===== src/rtl/sub_pkg.sv =====
// Shared definitions for the digit-serial subtracter: FSM state encoding
// and elaboration-time helpers for digit count and counter width.
package sub_pkg;

    typedef enum logic [0:0] {
        ST_IDLE = 1'b0,
        ST_RUN  = 1'b1
    } state_t;

    // Number of D-bit digits in an N-bit operand.
    function automatic int num_digits(input int n, input int d);
        return n / d;
    endfunction

    // Digit counter width: clog2 of the digit count, never narrower than 1 bit.
    function automatic int cnt_width(input int nd);
        return (nd <= 1) ? 1 : $clog2(nd);
    endfunction

endpackage


===== src/rtl/digit_subtracter.sv =====
// Combinational D-bit borrow-ripple subtraction stage:
// {b_out, diff_dig} = a_dig - b_dig - b_in.
module digit_subtracter
    import sub_pkg::*;
#(
    parameter int D = 2
) (
    input  logic [D-1:0] a_dig,
    input  logic [D-1:0] b_dig,
    input  logic         b_in,
    output logic [D-1:0] diff_dig,
    output logic         b_out
);

    logic [D:0] br;

    // Ripple the borrow from bit 0 upward; each bit is a full subtracter.
    always_comb begin
        br       = '0;
        diff_dig = '0;
        br[0]    = b_in;
        for (int i = 0; i < D; i++) begin
            diff_dig[i] = a_dig[i] ^ b_dig[i] ^ br[i];
            br[i+1]     = (~a_dig[i] & b_dig[i]) | (~(a_dig[i] ^ b_dig[i]) & br[i]);
        end
    end

    assign b_out = br[D];

endmodule


===== src/rtl/serial_subtracter.sv =====
// Digit-serial N-bit subtracter. Operands are latched on an accepted start,
// then consumed D bits per cycle from the LSB upward through a single
// digit_subtracter stage. Results and flags are registered on the last digit
// and held until the next completion.
module serial_subtracter
    import sub_pkg::*;
#(
    parameter int N = 8,
    parameter int D = 2
) (
    input  logic         clk,
    input  logic         rst_n,
    input  logic         start,
    input  logic [N-1:0] a,
    input  logic [N-1:0] b,
    input  logic         b_in,
    output logic         busy,
    output logic         done,
    output logic [N-1:0] diff,
    output logic         b_out,
    output logic         ovf,
    output logic         zero
);

    localparam int NUM_DIGITS = num_digits(N, D);
    localparam int CNT_W      = cnt_width(NUM_DIGITS);
    localparam logic [CNT_W-1:0] CNT_LOAD = CNT_W'(NUM_DIGITS - 1);

    if ((D < 1) || (D > N) || ((N % D) != 0)) begin : g_bad_digit
        $error("serial_subtracter: D must divide N evenly (N=%0d, D=%0d)", N, D);
    end

    state_t           state;
    logic [N-1:0]     a_sh;
    logic [N-1:0]     b_sh;
    logic [N-1:0]     d_sh;
    logic             borrow;
    logic [CNT_W-1:0] cnt;
    logic             a_msb;
    logic             b_msb;

    logic [D-1:0]     dig_diff;
    logic             dig_bout;
    logic [N-1:0]     d_next;

    digit_subtracter #(.D(D)) u_digit (
        .a_dig    (a_sh[D-1:0]),
        .b_dig    (b_sh[D-1:0]),
        .b_in     (borrow),
        .diff_dig (dig_diff),
        .b_out    (dig_bout)
    );

    // The new digit enters the difference register from the MSB side, so
    // after the last digit the full result is aligned without a final shift.
    if (D == N) begin : g_single_digit
        assign d_next = dig_diff;
    end else begin : g_multi_digit
        assign d_next = {dig_diff, d_sh[N-1:D]};
    end

    // Control FSM plus operand/result registers; results only change on the
    // last digit so they stay stable while a following operation runs.
    always_ff @(posedge clk or negedge rst_n) begin
        if (!rst_n) begin
            state  <= ST_IDLE;
            busy   <= 1'b0;
            done   <= 1'b0;
            diff   <= '0;
            b_out  <= 1'b0;
            ovf    <= 1'b0;
            zero   <= 1'b0;
            a_sh   <= '0;
            b_sh   <= '0;
            d_sh   <= '0;
            borrow <= 1'b0;
            cnt    <= '0;
            a_msb  <= 1'b0;
            b_msb  <= 1'b0;
        end else begin
            case (state)
                ST_IDLE: begin
                    done <= 1'b0;
                    if (start) begin
                        a_sh   <= a;
                        b_sh   <= b;
                        borrow <= b_in;
                        a_msb  <= a[N-1];
                        b_msb  <= b[N-1];
                        cnt    <= CNT_LOAD;
                        busy   <= 1'b1;
                        state  <= ST_RUN;
                    end
                end
                ST_RUN: begin
                    a_sh   <= a_sh >> D;
                    b_sh   <= b_sh >> D;
                    d_sh   <= d_next;
                    borrow <= dig_bout;
                    cnt    <= cnt - CNT_W'(1);
                    if (cnt == '0) begin
                        diff  <= d_next;
                        b_out <= dig_bout;
                        ovf   <= (a_msb ^ b_msb) & (a_msb ^ d_next[N-1]);
                        zero  <= (d_next == '0);
                        done  <= 1'b1;
                        busy  <= 1'b0;
                        state <= ST_IDLE;
                    end else begin
                        done <= 1'b0;
                    end
                end
                default: begin
                    done  <= 1'b0;
                    busy  <= 1'b0;
                    state <= ST_IDLE;
                end
            endcase
        end
    end

endmodule


===== config.mk =====
export PLATFORM = ihp-sg13g2
export DESIGN_NAME = serial_subtracter
export DESIGN_NICKNAME = d
export VERILOG_FILES = /design/src/rtl/sub_pkg.sv /design/src/rtl/digit_subtracter.sv /design/src/rtl/serial_subtracter.sv
export SDC_FILE = /design/constraint.sdc
export NUM_CORES = 1
export LEC_CHECK = 0
export ABC_AREA = 1
export BUFFER_PORTS_ARGS = -buffer_cell sg13g2_buf_2
export CAP_MARGIN = 10
export CORE_UTILIZATION = 55
export CTS_CLUSTER_DIAMETER = 150
export DETAILED_ROUTE_END_ITERATION = 7
export GPL_TIMING_DRIVEN = 0
export PLACE_DENSITY_LB_ADDON = 0.12
export SYNTH_ARGS = -nofsm -noshare
export SYNTH_HDL_FRONTEND = slang
export SYNTH_SLANG_ARGS = --single-unit

===== constraint.sdc =====
create_clock -name clk -period 1.08 [get_ports clk]
set_clock_uncertainty 0.05 [all_clocks]
set_input_delay 0.108 -clock clk [delete_from_list [all_inputs] [get_ports clk]]
set_output_delay 0.108 -clock clk [all_outputs]
set_load 0.1 [all_outputs]

===== ihp-sg13g2_excerpts/config.mk =====
# Some lines of ihp-sg13g2/config.mk
# A value set with ?= is a default, which the design's own settings replace.
export DONT_USE_CELLS += \
sg13g2_lgcp_1 \
sg13g2_sighold \
sg13g2_slgcp_1 \
sg13g2_dfrbp_2
export IO_PLACER_V ?= Metal2
export IO_PLACER_H ?= Metal3
export CORE_MARGIN ?= 17.5
export PLACE_DENSITY ?= 0.65
export MIN_ROUTING_LAYER    ?= Metal2
export MAX_ROUTING_LAYER    ?= Metal5

===== ihp-sg13g2_excerpts/tech.lef =====
# Some lines of ihp-sg13g2/lef/sg13g2_tech.lef
LAYER Metal2
  TYPE ROUTING ;
  DIRECTION VERTICAL ;
  PITCH 0.48 ;
  WIDTH 0.20 ;
END Metal2
LAYER Metal3
  TYPE ROUTING ;
  DIRECTION HORIZONTAL ;
  PITCH 0.42 ;
  WIDTH 0.20 ;
END Metal3
LAYER Metal4
  TYPE ROUTING ;
  DIRECTION VERTICAL ;
  PITCH 0.48 ;
  WIDTH 0.20 ;
END Metal4
LAYER Metal5
  TYPE ROUTING ;
  DIRECTION HORIZONTAL ;
  PITCH 0.42 ;
  WIDTH 0.20 ;
END Metal5
# Some lines of ihp-sg13g2/lef/sg13g2_stdcell.lef
SITE CoreSite
  CLASS CORE ;
  SIZE 0.48 BY 3.78 ;
END CoreSite

===== ihp-sg13g2_excerpts/setRC.tcl =====
# Some lines of ihp-sg13g2/setRC.tcl
# kohm/um and pF/um, for estimates until the routed wires are extracted.
set_layer_rc -layer Metal2 -resistance 2.53519E-03 -capacitance 1.69121E-04
set_layer_rc -layer Metal3 -resistance 1.54329E-03 -capacitance 1.82832E-04
set_layer_rc -layer Metal4 -resistance 6.31424E-04 -capacitance 1.66454E-04
set_layer_rc -layer Metal5 -resistance 6.84051E-04 -capacitance 8.57431E-05
set_wire_rc -signal -resistance 2.07259E-03 -capacitance 1.73072E-04
set_wire_rc -clock -resistance 2.48603E-03 -capacitance 1.44812E-04

===== ihp-sg13g2_excerpts/cells.lib =====
/* An excerpt, not the whole library; the values are those that the flow read. It holds, for a
   selection of cell families, the type with the most instances after synthesis of the first run. It
   also covers part of the worst setup path after synthesis of the first run. Delay tables are given
   for some arcs of that path, cut to the rows and columns near its slews and loads. Other cells,
   attributes and tables are omitted. */
/* ihp-sg13g2/lib/sg13g2_stdcell_typ_1p20V_25C.lib */
library (sg13g2_stdcell_typ_1p20V_25C) {
  delay_model : table_lookup;
  capacitive_load_unit (1,pf);
  leakage_power_unit : "1pW";
  time_unit : "1ns";
  voltage_unit : "1V";
  input_threshold_pct_fall : 50;
  input_threshold_pct_rise : 50;
  nom_temperature : 25;
  nom_voltage : 1.2;
  output_threshold_pct_fall : 50;
  output_threshold_pct_rise : 50;
  slew_lower_threshold_pct_fall : 20;
  slew_lower_threshold_pct_rise : 20;
  slew_upper_threshold_pct_fall : 80;
  slew_upper_threshold_pct_rise : 80;
  operating_conditions (sg13g2_stdcell_typ_1p20V_25C) {
    process : 1;
    temperature : 25;
    voltage : 1.2;
  }
  lu_table_template (TIMING_DELAY_7x7ds1) {
    variable_1 : input_net_transition;
    variable_2 : total_output_net_capacitance;
  }
  cell (sg13g2_buf_4) {
    area : 14.5152;
    pin (X) {
      direction : "output";
      function : "A";
      timing () {
        related_pin : "A";
        timing_sense : positive_unate;
        timing_type : combinational;
        cell_fall (TIMING_DELAY_7x7ds1) {
          index_1 ("0.0186, 0.0966");
          index_2 ("0.001, 0.0936");
          values ( \
            "0.0624446, 0.126646", \
            "0.0998451, 0.165055" \
          );
        }
      }
    }
    pin (A) {
      direction : "input";
      capacitance : 0.00370215;
      rise_capacitance : 0.0038592;
      fall_capacitance : 0.00354511;
    }
  }
  cell (sg13g2_dfrbpq_1) {
    area : 48.9888;
    cell_leakage_power : 510.516;
    pin (Q) {
      direction : "output";
      function : "IQ";
    }
    pin (CLK) {
      direction : "input";
      capacitance : 0.00276968;
      rise_capacitance : 0.00296935;
      fall_capacitance : 0.00253673;
    }
    pin (D) {
      direction : "input";
      capacitance : 0.00141962;
      rise_capacitance : 0.00140953;
      fall_capacitance : 0.00142972;
    }
    pin (RESET_B) {
      direction : "input";
      capacitance : 0.00508666;
      rise_capacitance : 0.00509659;
      fall_capacitance : 0.00507838;
    }
    ff (IQ,IQN) {
      clear : "RESET_B'";
      clocked_on : "CLK";
      next_state : "D";
    }
  }
  cell (sg13g2_inv_4) {
    area : 10.8864;
    pin (Y) {
      direction : "output";
      function : "!(A)";
      timing () {
        related_pin : "A";
        timing_sense : negative_unate;
        timing_type : combinational;
        cell_rise (TIMING_DELAY_7x7ds1) {
          index_1 ("0.0186, 0.0966");
          index_2 ("0.001, 0.0936");
          values ( \
            "0.01671, 0.0844096", \
            "0.031066, 0.126824" \
          );
        }
      }
    }
    pin (A) {
      direction : "input";
      capacitance : 0.0112211;
      rise_capacitance : 0.0114223;
      fall_capacitance : 0.0110198;
    }
  }
  cell (sg13g2_nand2_1) {
    area : 7.2576;
    cell_leakage_power : 81.2456;
    pin (Y) {
      direction : "output";
      function : "!(A*B)";
      timing () {
        related_pin : "A";
        timing_sense : negative_unate;
        timing_type : combinational;
        cell_fall (TIMING_DELAY_7x7ds1) {
          index_1 ("0.0186, 0.0966, 0.174");
          index_2 ("0.001, 0.0234");
          values ( \
            "0.0301493, 0.124142", \
            "0.0529312, 0.165599", \
            "0.0657727, 0.201198" \
          );
        }
      }
    }
    pin (A) {
      direction : "input";
      capacitance : 0.00288593;
      rise_capacitance : 0.00292764;
      fall_capacitance : 0.00284422;
    }
    pin (B) {
      direction : "input";
      capacitance : 0.00297812;
      rise_capacitance : 0.00309603;
      fall_capacitance : 0.0028602;
    }
  }
  cell (sg13g2_nor4_2) {
    area : 21.7728;
    pin (Y) {
      direction : "output";
      function : "!(A+B+C+D)";
      timing () {
        related_pin : "C";
        timing_sense : negative_unate;
        timing_type : combinational;
        cell_rise (TIMING_DELAY_7x7ds1) {
          index_1 ("0.0186, 0.0966");
          index_2 ("0.001, 0.0468");
          values ( \
            "0.0914896, 0.366506", \
            "0.115165, 0.392629" \
          );
        }
      }
    }
    pin (A) {
      direction : "input";
      capacitance : 0.00575888;
      rise_capacitance : 0.00569235;
      fall_capacitance : 0.0058254;
    }
    pin (B) {
      direction : "input";
      capacitance : 0.00571716;
      rise_capacitance : 0.00569981;
      fall_capacitance : 0.0057345;
    }
    pin (C) {
      direction : "input";
      capacitance : 0.00567206;
      rise_capacitance : 0.00570015;
      fall_capacitance : 0.00564397;
    }
    pin (D) {
      direction : "input";
      capacitance : 0.00553397;
      rise_capacitance : 0.00571868;
      fall_capacitance : 0.00534926;
    }
  }
  cell (sg13g2_o21ai_1) {
    area : 9.072;
    cell_leakage_power : 126.64;
    pin (Y) {
      direction : "output";
      function : "!((A1+A2)*B1)";
    }
    pin (A1) {
      direction : "input";
      capacitance : 0.00337155;
      rise_capacitance : 0.00346418;
      fall_capacitance : 0.00327892;
    }
    pin (A2) {
      direction : "input";
      capacitance : 0.0033406;
      rise_capacitance : 0.00352754;
      fall_capacitance : 0.00315366;
    }
    pin (B1) {
      direction : "input";
      capacitance : 0.00320963;
      rise_capacitance : 0.00329962;
      fall_capacitance : 0.00311964;
    }
  }
}

Yosys cells after proc, flatten, opt, wreduce, memory -nomap -nowiden
Index checks and enable logic that the tools add are counted.

Add/sub/neg operators: 1. Equal/unequal tests: 2. Muxes and demuxes: 16. Bitwise logic cells: 18. Reduce and logical (&&, ||, !) cells: 5.

Operator list (number): $pmux W8 S2 (2); $mux W8 (2); $logic_not A8 Y1 (1); $pmux W1 S2 (4); $mux W1 (6); $reduce_and A2 Y1 (3); $xor A1 B1 Y1 (6); $and A1 B1 Y1 (5); $not A1 Y1 (5); $pmux W2 S2 (1); $logic_not A2 Y1 (1); $mux W2 (1); $ne A2 B1 Y1 const B (1); $ne A2 B2 Y1 const B (1); $or A1 B1 Y1 (2); $sub A2 B1 Y2 const B (1).

Register bits: 43. Input port bits: 20. Output and inout port bits: 13. Logic and storage cells: 56.

Depth between registers and ports, before layout
Gate-level depths: netlist of the first run.

Depth in word-level cells: 7. Mapped depth: 9. Depth with buffers taken out: 9.

Cells and area by module
Synthesis of the first run repeated with hierarchy kept, for this count alone.

Cells, all modules: 203. Area, all modules: 3324.0 sq um.

Modules (own cells, without submodules): serial_subtracter (instances 1, cells each 186, area each 3177.0 sq um, sequential area each 2008.5 sq um); digit_subtracter (instances 1, cells each 17, area each 147.0 sq um, sequential area each 0.0 sq um).

Least setup slack after synthesis of the first run
No wires, ideal clock.

Path kind: flip-flop to flip-flop. Start point: register cnt[0]. End point: register zero. Library setup time: 0.127 ns. Arrival: 0.613 ns. Required time: 0.903 ns. Path slack: 0.290 ns. Stages on the path, launching flop included: 7. Buffers on the path: 1. Clock period less this slack: 0.790 ns. Cell sequence: dfrbpq_1 inv_4 nand3b_1 buf_4 nor4_2 nand2_1 o21ai_1.

Cells in the longest elaborated chain, start to end: 2.

RTL lines: start, declared (RTL line serial_subtracter.sv:38) `logic [CNT_W-1:0] cnt;`; start signal, assigned (RTL line serial_subtracter.sv:100) `cnt <= cnt - CNT_W'(1);`; $logic_not A2 Y1 (RTL line serial_subtracter.sv:101) `if (cnt == '0) begin`; $reduce_and A2 Y1 (no line); end signal, assigned (RTL line serial_subtracter.sv:105) `zero <= (d_next == '0);`; end, declared (RTL line serial_subtracter.sv:22) `output logic zero`.

No other way between the ends. A chain may end at the register's enable or synchronous reset.

Worst setup path in the final report of the first run
Start point: register state. End point: register cnt[1].

Cells in the longest elaborated chain, start to end: 2. Elaborated cells between the ends (all ways): 3. Classes of those cells: 1 x eq/ne; 1 x mux; 1 x bitwise.

RTL lines: start, declared (RTL line serial_subtracter.sv:33) `state_t state;`; start signal, assigned (RTL line serial_subtracter.sv:66) `state <= ST_IDLE;`; start signal, assigned (RTL line serial_subtracter.sv:92) `state <= ST_RUN;`; start signal, assigned (RTL line serial_subtracter.sv:108) `state <= ST_IDLE;`; $not A1 Y1 (no line); $pmux W2 S2 / $ne A2 B2 Y1 (equally long branches).

Parallel ways exist; a longest one is shown, timed or not.

The excerpt's cells in the synthesized netlist of the first run
Instances and area: nand2_1 (number 63, area of all instances 457.2 sq um); dfrbpq_1 (number 41, area of all instances 2008.5 sq um); o21ai_1 (number 19, area of all instances 172.4 sq um); buf_4 (number 2, area of all instances 29.0 sq um); nor4_2 (number 1, area of all instances 21.8 sq um); inv_4 (number 1, area of all instances 10.9 sq um); other types (14) (number 66, area of all instances 566.1 sq um); all cells (number 193, area of all instances 3265.9 sq um).

Worst setup path after synthesis of the first run, arc by arc
No wires, ideal clock.

Path kind: flip-flop to flip-flop. Launch clock arrival: 0.0000 ns.

Arc by arc: dfrbpq_1 (timing arc CLK -> Q, edges rise -> fall, input slew 0.0000 ns, output load 0.0110 pF, arc delay 0.1698 ns); inv_4 (timing arc A -> Y, edges fall -> rise, input slew 0.0432 ns, output load 0.0097 pF, arc delay 0.0284 ns); nand3b_1 (timing arc B -> Y, edges rise -> fall, input slew 0.0221 ns, output load 0.0036 pF, arc delay 0.0728 ns); buf_4 (timing arc A -> X, edges fall -> fall, input slew 0.0582 ns, output load 0.0273 pF, arc delay 0.0998 ns); nor4_2 (timing arc C -> Y, edges fall -> rise, input slew 0.0367 ns, output load 0.0029 pF, arc delay 0.1086 ns); nand2_1 (timing arc A -> Y, edges rise -> fall, input slew 0.0926 ns, output load 0.0032 pF, arc delay 0.0625 ns); o21ai_1 (timing arc A2 -> Y, edges fall -> rise, input slew 0.0444 ns, output load 0.0014 pF, arc delay 0.0711 ns).

Arrival: 0.6132 ns. Required time: 0.9029 ns. Path slack: 0.2897 ns.

==> metrics.txt, run 1 <==
Final Hold Slack=approximately 0.019 ns; Max Root-Sink Buffers=2; critical path class=reg -> reg; GR Overflow Total=0; drt initial violations=82; Yosys Warn Count=1; largest net degree at the start of global routing=9; Routed Antenna Nets=0; Internal=3.87 mW; crit path max fanout=8; Worst-path clk slew=about 0.04 ns; Final setup viols=0; IO Count=33; Remaining DRCs=0; Cells after Synth=193; die area=between 10,000 and 15,000 um^2; Initial Util=0.563; Pins Over Slew Limit=0; Cell Rows=20; Mapped Nets=213; fin nets=between 200 and 300; hold path depth=3; max-fanout violation count=0; CTS tree=built; Layout area overhead=21.2%; maxcap violations=0; Cells after DPL=238; fmax=about 1.0 GHz; hpwl dp=4270 um; commonest non-fill, non-tap cells in the layout=nand2_1, dfrbpq_1, buf_2; most used cell, CP=nand2_1; Startpoint Class=register; clock share of power=0.115; sequential share of the synthesized area=0.615; slowest stage cell, crit path=dfrbpq_1; NetSw=roughly 2 mW; RSZ-0062 raised after global routing=false; worst-skew pair later-pin latency=0.22 ns; Worst R2R Path Depth=8; status=finished, final reports clean; CP arrival=1.05 ns; worst slew pin tran=approximately 0.26 ns; PwrDens=1480 nW/um^2; Flop pwr share=0.534; Largest stage delay, worst path=0.20 ns; Netlist cell types=20; post-placement setup slack=-0.0791 ns; Tcrit/Tclk final=0.923; peak supply drop=0.0171 V; Slew headroom=0.898; Comb power frac=0.351; Pwr Total=~6 mW; Final WS setup=0.0833 ns; die span in x=about 110 um; Hold Vio Cnt, Final=0; Non-Filler Instances=~260; core box area=around 5800 um^2; TNS Setup=0 ns; clk root buf=buf_4; crit path time final=0.997 ns; Hold/Removal Path Class=in -> reg; n_diodes=0; wire per inst=around 22 um; leading cell type in the layout, fill and taps excluded=nand2_1; # clock sinks=41; crit path cell chain=buf_4 -> buf_2 -> nor2_2 -> buf_1 -> inv_2 -> nand2_1 -> nand2_1 -> nand3_1; first-pass GRT wire length=between 9000 and 10,000 um; Total GRT Usage=0.0695; Die Height=between 100 and 150 um; Total Wirelength=5830 um; Worst EP required=1.13 ns; H-tree level count=3; Sw Ratio=0.341; Worst Setup End Kind=register; leakage power=139 nW; Placer Congestion=0.487; vias in the first global route=1,479; Vias=1,492; Synth Cell Area=~3300 um^2; mean number of vias per cell=5.69; initial antenna violation count=0; IO buf count=32; synthesized area per cell=16.9 um^2; well-tap cell count=0; share of post-route cells with drive strength above 1=0.240; 1st-pass router iterations=4; total CTS buffers=9; Synth Register Bits=41
[registers in the layout (all words and copies together), names as in the netlist]
name    cells
b_msb       1
a_msb       1
b_out       1
borrow      1
zero        1
d_sh        6
cnt         2
ovf         1
diff        8
a_sh        8
state       1
done        1
busy        1
b_sh        8
[power groups by stage]
stage | Clock [mW] | Combinational [mW] | Sequential, mW
2_1_floorplan | 0 | 0.853 | 3.81
3_3_place_gp | 0 | 1.92 | 3.14
3_5_place_dp | 0 | 2.02 | 3.16
4_1_cts | 0.692 | 2.05 | 3.13
5_1_grt | 0.753 | 2.24 | 3.18
6_report | 0.674 | 2.06 | 3.13
[timing repair]
action                                  CTS  global route
cloned                                    0             0
resized for setup                         4             5
pin swaps                                 1             0
hold buffers                              2             4
endpoints found under the setup margin   18            23
endpoints found under the hold margin     2             4
setup buffers                             2             0
[final timing paths]
| check | startpoint | slack [ns] | to |
|---|---|---|---|
| worst max-delay path | state$_DFF_PN0_ | 0.08 | cnt[1]$_DFFE_PN0P_ |
| worst min-delay path | a[7] | 0.02 | a_msb$_DFFE_PN0P_ |
| worst max register to register | state$_DFF_PN0_ | 0.08 | cnt[1]$_DFFE_PN0P_ |
| worst min register to register | zero$_DFFE_PN0P_ | 0.24 | zero$_DFFE_PN0P_ |
| max in group asynchronous | rst_n | 0.43 | diff[2]$_DFFE_PN0P_ |
| min in group asynchronous | rst_n | 0.17 | borrow$_DFFE_PN0P_ |
[final cells by class]
class / count / area [um^2]
flip-flops and latches: 41 / 2010
fillers: 288 / 1850
multi-input cells: 123 / 1060
repair buffers: 53 / 519
clock buffers: 9 / 131
inverters: 21 / 125
plain buffers: 8 / 79.8
clock inverters: 7 / 38.1
[synthesized netlist by cell type, drive strengths merged]
cell type / n / area share
xnor2: 2 / 0.0089
mux2: 3 / 0.017
nor2b: 1 / 0.0028
nor2: 8 / 0.020
nand3: 17 / 0.047
o21ai: 19 / 0.053
buf: 8 / 0.024
a21oi: 5 / 0.014
inv: 21 / 0.038
nor4: 1 / 0.0067
dfrbpq: 41 / 0.62
nand3b: 1 / 0.0039
nand2: 65 / 0.15
nand2b: 1 / 0.0028
[kinds of logic after synthesis]
logic type,after synthesis,share of synthesized area
mux,3,0.0167
xor+xnor,2,0.00889
simple gates,94,0.230
buf+inv,29,0.0628
flops,41,0.615
compound gates,24,0.0667
[worst max-delay path, delay by kind of cell, from the launching register on]
| family | cells | cell delay [ns] |
|---|---|---|
| buf+inv | 4 | 0.37 |
| simple gates | 4 | 0.26 |
| flops | 1 | 0.20 |
[per-stage QoR]
stage / area (um^2) / utilization
3_3_place_gp: 3560 / 0.613
2_1_floorplan: 3270 / -
4_1_cts: 3870 / 0.667
5_1_grt: 3960 / 0.682
6_report: 3960 / 0.682
3_5_place_dp: 3650 / 0.629
[routing by layer]
metal	track usage	vias to the layer above	wire, um
Metal4	0	4	227
Metal2	0.194	662	3390
Metal1	-	779	-
Metal3	0.0963	47	2210
Metal5	0	-	7
No activity file was read; power rests on OpenSTA's default activity.
==> run 2, diff against run 1 <==
--- a/config.mk
+++ b/config.mk
@@ -8,7 +8,8 @@
 export ABC_AREA = 1
 export BUFFER_PORTS_ARGS = -buffer_cell sg13g2_buf_2
 export CAP_MARGIN = 10
-export CORE_UTILIZATION = 55
+export CORE_ASPECT_RATIO = 1.75
+export CORE_UTILIZATION = 45
 export CTS_CLUSTER_DIAMETER = 150
 export DETAILED_ROUTE_END_ITERATION = 7
 export GPL_TIMING_DRIVEN = 0
==> run 2 against run 1 <==
  * Count of clock-buffer cells in the layout unchanged
  * Via count fell by 2.0%
  * Final cell count up 1.9%
  * Critical endpoint is now a_sh[5]$_DFFE_PN0P_
  * Highest routed layer is now Metal4
  * Combinational power about the same
  * Utilization shrank 11 points
  * Sequential power about the same
==> metrics.txt, run 2 (synthesis gave the netlist of run 1 again) <==
n_diodes=0 (unchanged); Total Wirelength=6010 um (was 5830 um); first-pass GRT wire length=9770 um (was 9420 um); CP arrival=1.08 ns (was 1.05 ns); fin nets=282 (was 277); worst slew pin tran=0.246 ns (was 0.255 ns); Startpoint Class=register (unchanged); slowest stage cell, crit path=dfrbpq_1 (unchanged); drt initial violations=67 (was 82); Total GRT Usage=0.0643 (was 0.0695); Worst EP required=1.14 ns (was 1.13 ns); Vias=1,462 (was 1,492); Final setup viols=0 (unchanged); Hold Vio Cnt, Final=0 (unchanged); crit path cell chain=buf_4 -> buf_2 -> nor2_2 -> buf_2 -> buf_2 -> nand2_1 -> nand3_1 (was buf_4 -> buf_2 -> nor2_2 -> buf_1 -> inv_2 -> nand2_1 -> nand2_1 -> nand3_1); Routed Antenna Nets=0 (unchanged); IO Count=33 (unchanged); leakage power=203 nW (was 139 nW); Finished Core Util=0.573 (was 0.682); # clock sinks=41 (unchanged); max-fanout violation count=0 (unchanged); total CTS buffers=9 (unchanged); RSZ-0062 raised after global routing=false (unchanged); largest net degree at the start of global routing=9 (unchanged); Die Height=148 um (was 112 um); PwrDens=1470 nW/um^2 (was 1480 nW/um^2); Remaining DRCs=0 (unchanged); Filler cells=415 (was 288); Final Hold Slack=0.0145 ns (was 0.0191 ns); die span in x=99.4 um (was 112 um); maxcap violations=0 (unchanged); most used cell, CP=buf_2 (was nand2_1); Layout area overhead=22.8% (was 21.2%); share of post-route cells with drive strength above 1=0.228 (was 0.240); H-tree level count=3 (unchanged); critical path class=reg -> reg (unchanged); Worst Setup End Kind=register (unchanged); CTS tree=built (unchanged); Largest stage delay, worst path=0.18 ns (was 0.20 ns); WP buf/inv=4 (unchanged); IO buf count=32 (unchanged); 1st-pass router iterations=4 (unchanged); leading cell type in the layout, fill and taps excluded=nand2_1 (unchanged); Tcrit/Tclk final=0.939 (was 0.923); Pins Over Slew Limit=0 (unchanged); well-tap cell count=0 (unchanged); Placer Congestion=0.500 (was 0.487); vias in the first global route=1,487 (was 1,479); Max Root-Sink Buffers=2 (unchanged); Worst-path clk slew=0.04 ns (about the same); Initial Util=0.467 (was 0.563); mean number of vias per cell=5.48 (was 5.69); fmax=0.986 GHz (was 1.00 GHz); hpwl dp=4620 um (was 4270 um); wire per inst=22.5 um (was 22.3 um); Hold/Removal Path Class=in -> reg (unchanged); crit path time final=1.01 ns (was 0.997 ns); core box area=7000 um^2 (was 5810 um^2); biggest regs=a_sh: 8 flops, b_sh: 8 flops, diff: 8 flops (unchanged); clk root buf=buf_4 (unchanged); Slew headroom=0.902 (was 0.898); commonest non-fill, non-tap cells in the layout=nand2_1, dfrbpq_1, buf_2 (unchanged); worst-skew pair later-pin latency=0.23 ns (was 0.22 ns); crit path max fanout=8 (unchanged); peak supply drop=0.00939 V (was 0.0171 V); initial antenna violation count=0 (unchanged); GR Overflow Total=0 (unchanged); CP delay by family, top=buffers and inverters (unchanged); status=finished, final reports clean (unchanged); Cell Rows=29 (was 20); die area=14,700 um^2 (was 12,600 um^2)
## run 2: worst min-delay path: stages
cell and delay, ns:
buf_2 0.06, nand2_1 0.03, nand3_1 0.06
## run 2: layout make-up
type                    count  area [um^2]  area share
multi-input cells         123         1050       0.262
plain buffers               8         79.8      0.0199
inverters                  21          125      0.0312
flip-flops and latches     41         2010       0.501
clock inverters             7         38.1     0.00950
clock buffers               9          131      0.0326
repair buffers             58          575       0.143
## run 2: path summary, 6_finish.rpt
path / from / end / slack, ns / cells past startpoint
max: state$_DFF_PN0_ / a_sh[5]$_DFFE_PN0P_ / 0.07 / 7
min: b[5] / b_sh[5]$_DFFE_PN0P_ / 0.01 / 3
max reg2reg: state$_DFF_PN0_ / a_sh[5]$_DFFE_PN0P_ / 0.07 / 7
min reg2reg: diff[1]$_DFFE_PN0P_ / diff[1]$_DFFE_PN0P_ / 0.24 / 2
max in group asynchronous: rst_n / d_sh[5]$_DFFE_PN0P_ / 0.49 / 3
min in group asynchronous: rst_n / a_sh[4]$_DFFE_PN0P_ / 0.14 / 2
## run 2: power breakdown
group / total (mW) / internal [mW] / switching (mW)
sequential: 3.13 / 2.93 / 0.208
combinational: 2.07 / 0.616 / 1.45
clock: 0.682 / 0.325 / 0.356
total: 5.88 / 3.87 / 2.02
## run 2: routing by layer
metal | wire (um) | vias up | global-route usage
Metal1 | - | 790 | -
Metal2 | 3830 | 649 | 0.185
Metal3 | 2090 | 23 | 0.0811
Metal4 | 96 | 0 | 0.00196
Metal5 | 0 | - | 0
## run 2: what timing repair did
| item | CTS | global route |
|---|---|---|
| pin swaps | 0 | 1 |
| setup buffers | 0 | 3 |
| resized for setup | 2 | 4 |
| endpoints found under the setup margin | 18 | 19 |
| hold endpoints to repair | 4 | 6 |
| hold buffers | 4 | 5 |
## run 2: stage by stage
stage / total power [mW] / setup WS [ns] / setup TNS, ns / std cells / instance area, um^2
after floorplan: 4.66 / 0.290 / 0 / 193 / 3270
after global placement: 5.09 / 0.189 / 0 / 225 / 3560
after detailed placement: 5.19 / -0.101 / -0.713 / 239 / 3660
after CTS: 5.90 / 0.00252 / 0 / 259 / 3900
after global routing: 6.22 / 0.00797 / 0 / 267 / 4010
final: 5.88 / 0.0661 / 0 / 267 / 4010
==> run 3, diff against run 2 <==
--- a/config.mk
+++ b/config.mk
@@ -6,14 +6,16 @@
 export NUM_CORES = 1
 export LEC_CHECK = 0
 export ABC_AREA = 1
+export ABC_CLOCK_PERIOD_IN_PS = 1080
 export BUFFER_PORTS_ARGS = -buffer_cell sg13g2_buf_2
 export CAP_MARGIN = 10
 export CORE_ASPECT_RATIO = 1.75
-export CORE_UTILIZATION = 45
+export CORE_UTILIZATION = 40
 export CTS_CLUSTER_DIAMETER = 150
 export DETAILED_ROUTE_END_ITERATION = 7
 export GPL_TIMING_DRIVEN = 0
 export PLACE_DENSITY_LB_ADDON = 0.12
+export SETUP_SLACK_MARGIN = 0.1
 export SYNTH_ARGS = -nofsm -noshare
 export SYNTH_HDL_FRONTEND = slang
 export SYNTH_SLANG_ARGS = --single-unit
==> run 3 against run 2 <==
  * Maximum frequency increased by 11%
  * Routed wire length decreased by 0.18%
  * Critical path depth decreased by 2
  * Non-clock buffer count increased by 3
  * Via count decreased by 3.4%
  * Die area increased by 8.7%
  * Combinational power increased by 4%
==> metrics.txt, run 3 (synthesis gave the netlist of run 1 again) <==
status=finished, final reports clean (unchanged); Worst EP required=1.14 ns (about the same); Cell Rows=31 (was 29); Die Height=155 um (was 148 um); biggest regs=a_sh: 8 flops, b_sh: 8 flops, diff: 8 flops (unchanged); total CTS buffers=9 (unchanged); Comb power frac=0.361 (was 0.351); IO Count=33 (unchanged); Total GRT Usage=0.0569 (was 0.0643); leading cell type in the layout, fill and taps excluded=nand2_1 (unchanged); Hold/Removal Path Class=in -> reg (unchanged); commonest non-fill, non-tap cells in the layout=nand2_1, buf_2, dfrbpq_1 (was nand2_1, dfrbpq_1, buf_2); Remaining DRCs=0 (unchanged); Worst Setup End Kind=register (unchanged); Cells after DPL=239 (unchanged); CTS tree=built (unchanged); Hold Vio Cnt, Final=0 (unchanged); hpwl dp=4610 um (was 4620 um); vias in the first global route=1,449 (was 1,487); worst-skew pair later-pin latency=0.23 ns (about the same); Tcrit/Tclk final=0.849 (was 0.939); die span in x=103 um (was 99.4 um); mean number of vias per cell=5.23 (was 5.48); core box area=7930 um^2 (was 7000 um^2); worst slew pin tran=0.244 ns (was 0.246 ns); Placer Congestion=0.474 (was 0.500); Non-Filler Instances=270 (was 267); Pins Over Slew Limit=0 (unchanged); clock share of power=0.114 (was 0.116); critical path class=reg -> reg (unchanged); leakage power=258 nW (was 203 nW); 1st-pass router iterations=4 (unchanged); Metal3 wire len=2120 um (was 2090 um); crit path time final=0.917 ns (was 1.01 ns); PwrDens=1460 nW/um^2 (was 1470 nW/um^2); fin nets=285 (was 282); Final setup viols=0 (unchanged); # clock sinks=41 (unchanged); maxcap violations=0 (unchanged); Finished Core Util=0.515 (was 0.573); Metal4 wire len=63 um (was 96 um); Worst-path clk slew=0.05 ns (was 0.04 ns); clk root buf=buf_4 (unchanged); RSZ-0062 raised after global routing=true (was false); Total Wirelength=6000 um (was 6010 um); drt initial violations=73 (was 67); largest net degree at the start of global routing=9 (unchanged); die area=16,000 um^2 (was 14,700 um^2); Max Root-Sink Buffers=2 (unchanged); Slew headroom=0.903 (was 0.902); H-tree level count=3 (unchanged); peak supply drop=0.0122 V (was 0.00939 V); CP arrival=0.98 ns (was 1.08 ns); share of post-route cells with drive strength above 1=0.259 (was 0.228); Filler cells=487 (was 415); Startpoint Class=register (unchanged); first-pass GRT wire length=9370 um (was 9770 um); fmax=1.09 GHz (was 0.986 GHz); crit path max fanout=3 (was 8); IO buf count=32 (unchanged); max-fanout violation count=0 (unchanged); n_diodes=0 (unchanged); Layout area overhead=24.9% (was 22.8%); initial antenna violation count=0 (unchanged); Pwr Total=5.96 mW (was 5.88 mW); Vias=1,413 (was 1,462); Flop pwr share=0.526 (was 0.533); Sw Ratio=0.339 (was 0.343); well-tap cell count=0 (unchanged); wire per inst=22.2 um (was 22.5 um); Initial Util=0.412 (was 0.467); Internal=3.94 mW (was 3.87 mW); GR Overflow Total=0 (unchanged); NetSw=2.02 mW (about the same); routed length on Metal2=3820 um (was 3830 um); Routed Antenna Nets=0 (unchanged)
==> run 3: cell types whose count changed in the layout (fill, tap and decap cells not counted), sizes merged <==
cell and change:
dlygate4sd3 -1, buf +4
==> run 3: final timing paths <==
check	depth (start not counted)	endpoint	slack [ns]	start
setup / recovery	5	b_out$_DFFE_PN0P_	0.16	b_sh[1]$_DFFE_PN0P_
hold / removal	3	b_sh[5]$_DFFE_PN0P_	0.02	b[5]
setup reg to reg	5	b_out$_DFFE_PN0P_	0.16	b_sh[1]$_DFFE_PN0P_
hold reg to reg	2	diff[2]$_DFFE_PN0P_	0.24	diff[2]$_DFFE_PN0P_
max in group asynchronous	3	d_sh[2]$_DFFE_PN0P_	0.49	rst_n
min in group asynchronous	2	b_sh[7]$_DFFE_PN0P_	0.13	rst_n
==> run 3: what timing repair did <==
| item | CTS | global route |
|---|---|---|
| setup buffers | 3 | 4 |
| hold buffers | 4 | 4 |
| endpoints found under the setup margin | 25 | 29 |
| pin swaps | 1 | 1 |
| endpoints found under the hold margin | 4 | 4 |
| resized for setup | 10 | 11 |
==> run 3: power by group through the flow <==
stage | Combinational, mW | Sequential [mW] | Clock (mW)
finish | 2.15 | 3.13 | 0.678
global route | 2.35 | 3.18 | 0.765
CTS | 2.11 | 3.14 | 0.709
detailed placement | 2.04 | 3.16 | 0
global placement | 1.97 | 3.15 | 0
floorplan | 0.853 | 3.81 | 0
==> run 3: layer usage <==
layer	GRT usage	vias up	share of wire
Metal1	-	794	-
Metal2	0.167	606	0.64
Metal3	0.0733	13	0.35
Metal4	0	0	0.010
Metal5	0	-	0
==> run 3: cell type report <==
cell class                      instances  area, um^2  share of cell area
Clock inverter                          7        38.1             0.00934
Inverter                               21         129              0.0316
Buffer                                  8        81.6              0.0200
Multi-Input combinational cell        123        1070               0.261
Timing Repair Buffer                   61         622               0.153
Sequential cell                        41        2010               0.493
Clock buffer                            9         131              0.0320
==> run 3: through the flow <==
stage | setup slack (ns) | cell area (um^2) | TNS, ns | hold WS (ns)
3_5_place_dp | -0.105 | 3660 | -1.41 | 0.229
6_report | 0.163 | 4080 | 0 | 0.0152
3_3_place_gp | 0.158 | 3560 | 0 | 0.226
2_1_floorplan | 0.290 | 3270 | 0 | 0.155
5_1_grt | 0.0848 | 4080 | 0 | 0.00266
4_1_cts | 0.107 | 3950 | 0 | 0.000182
==> run 3: critical path, cell delays in order, from the launching register on <==
cell,delay [ns]
dfrbpq_1,0.23
xnor2_1,0.12
buf_1,0.10
nand2_2,0.07
o21ai_1,0.10
mux2_1,0.14
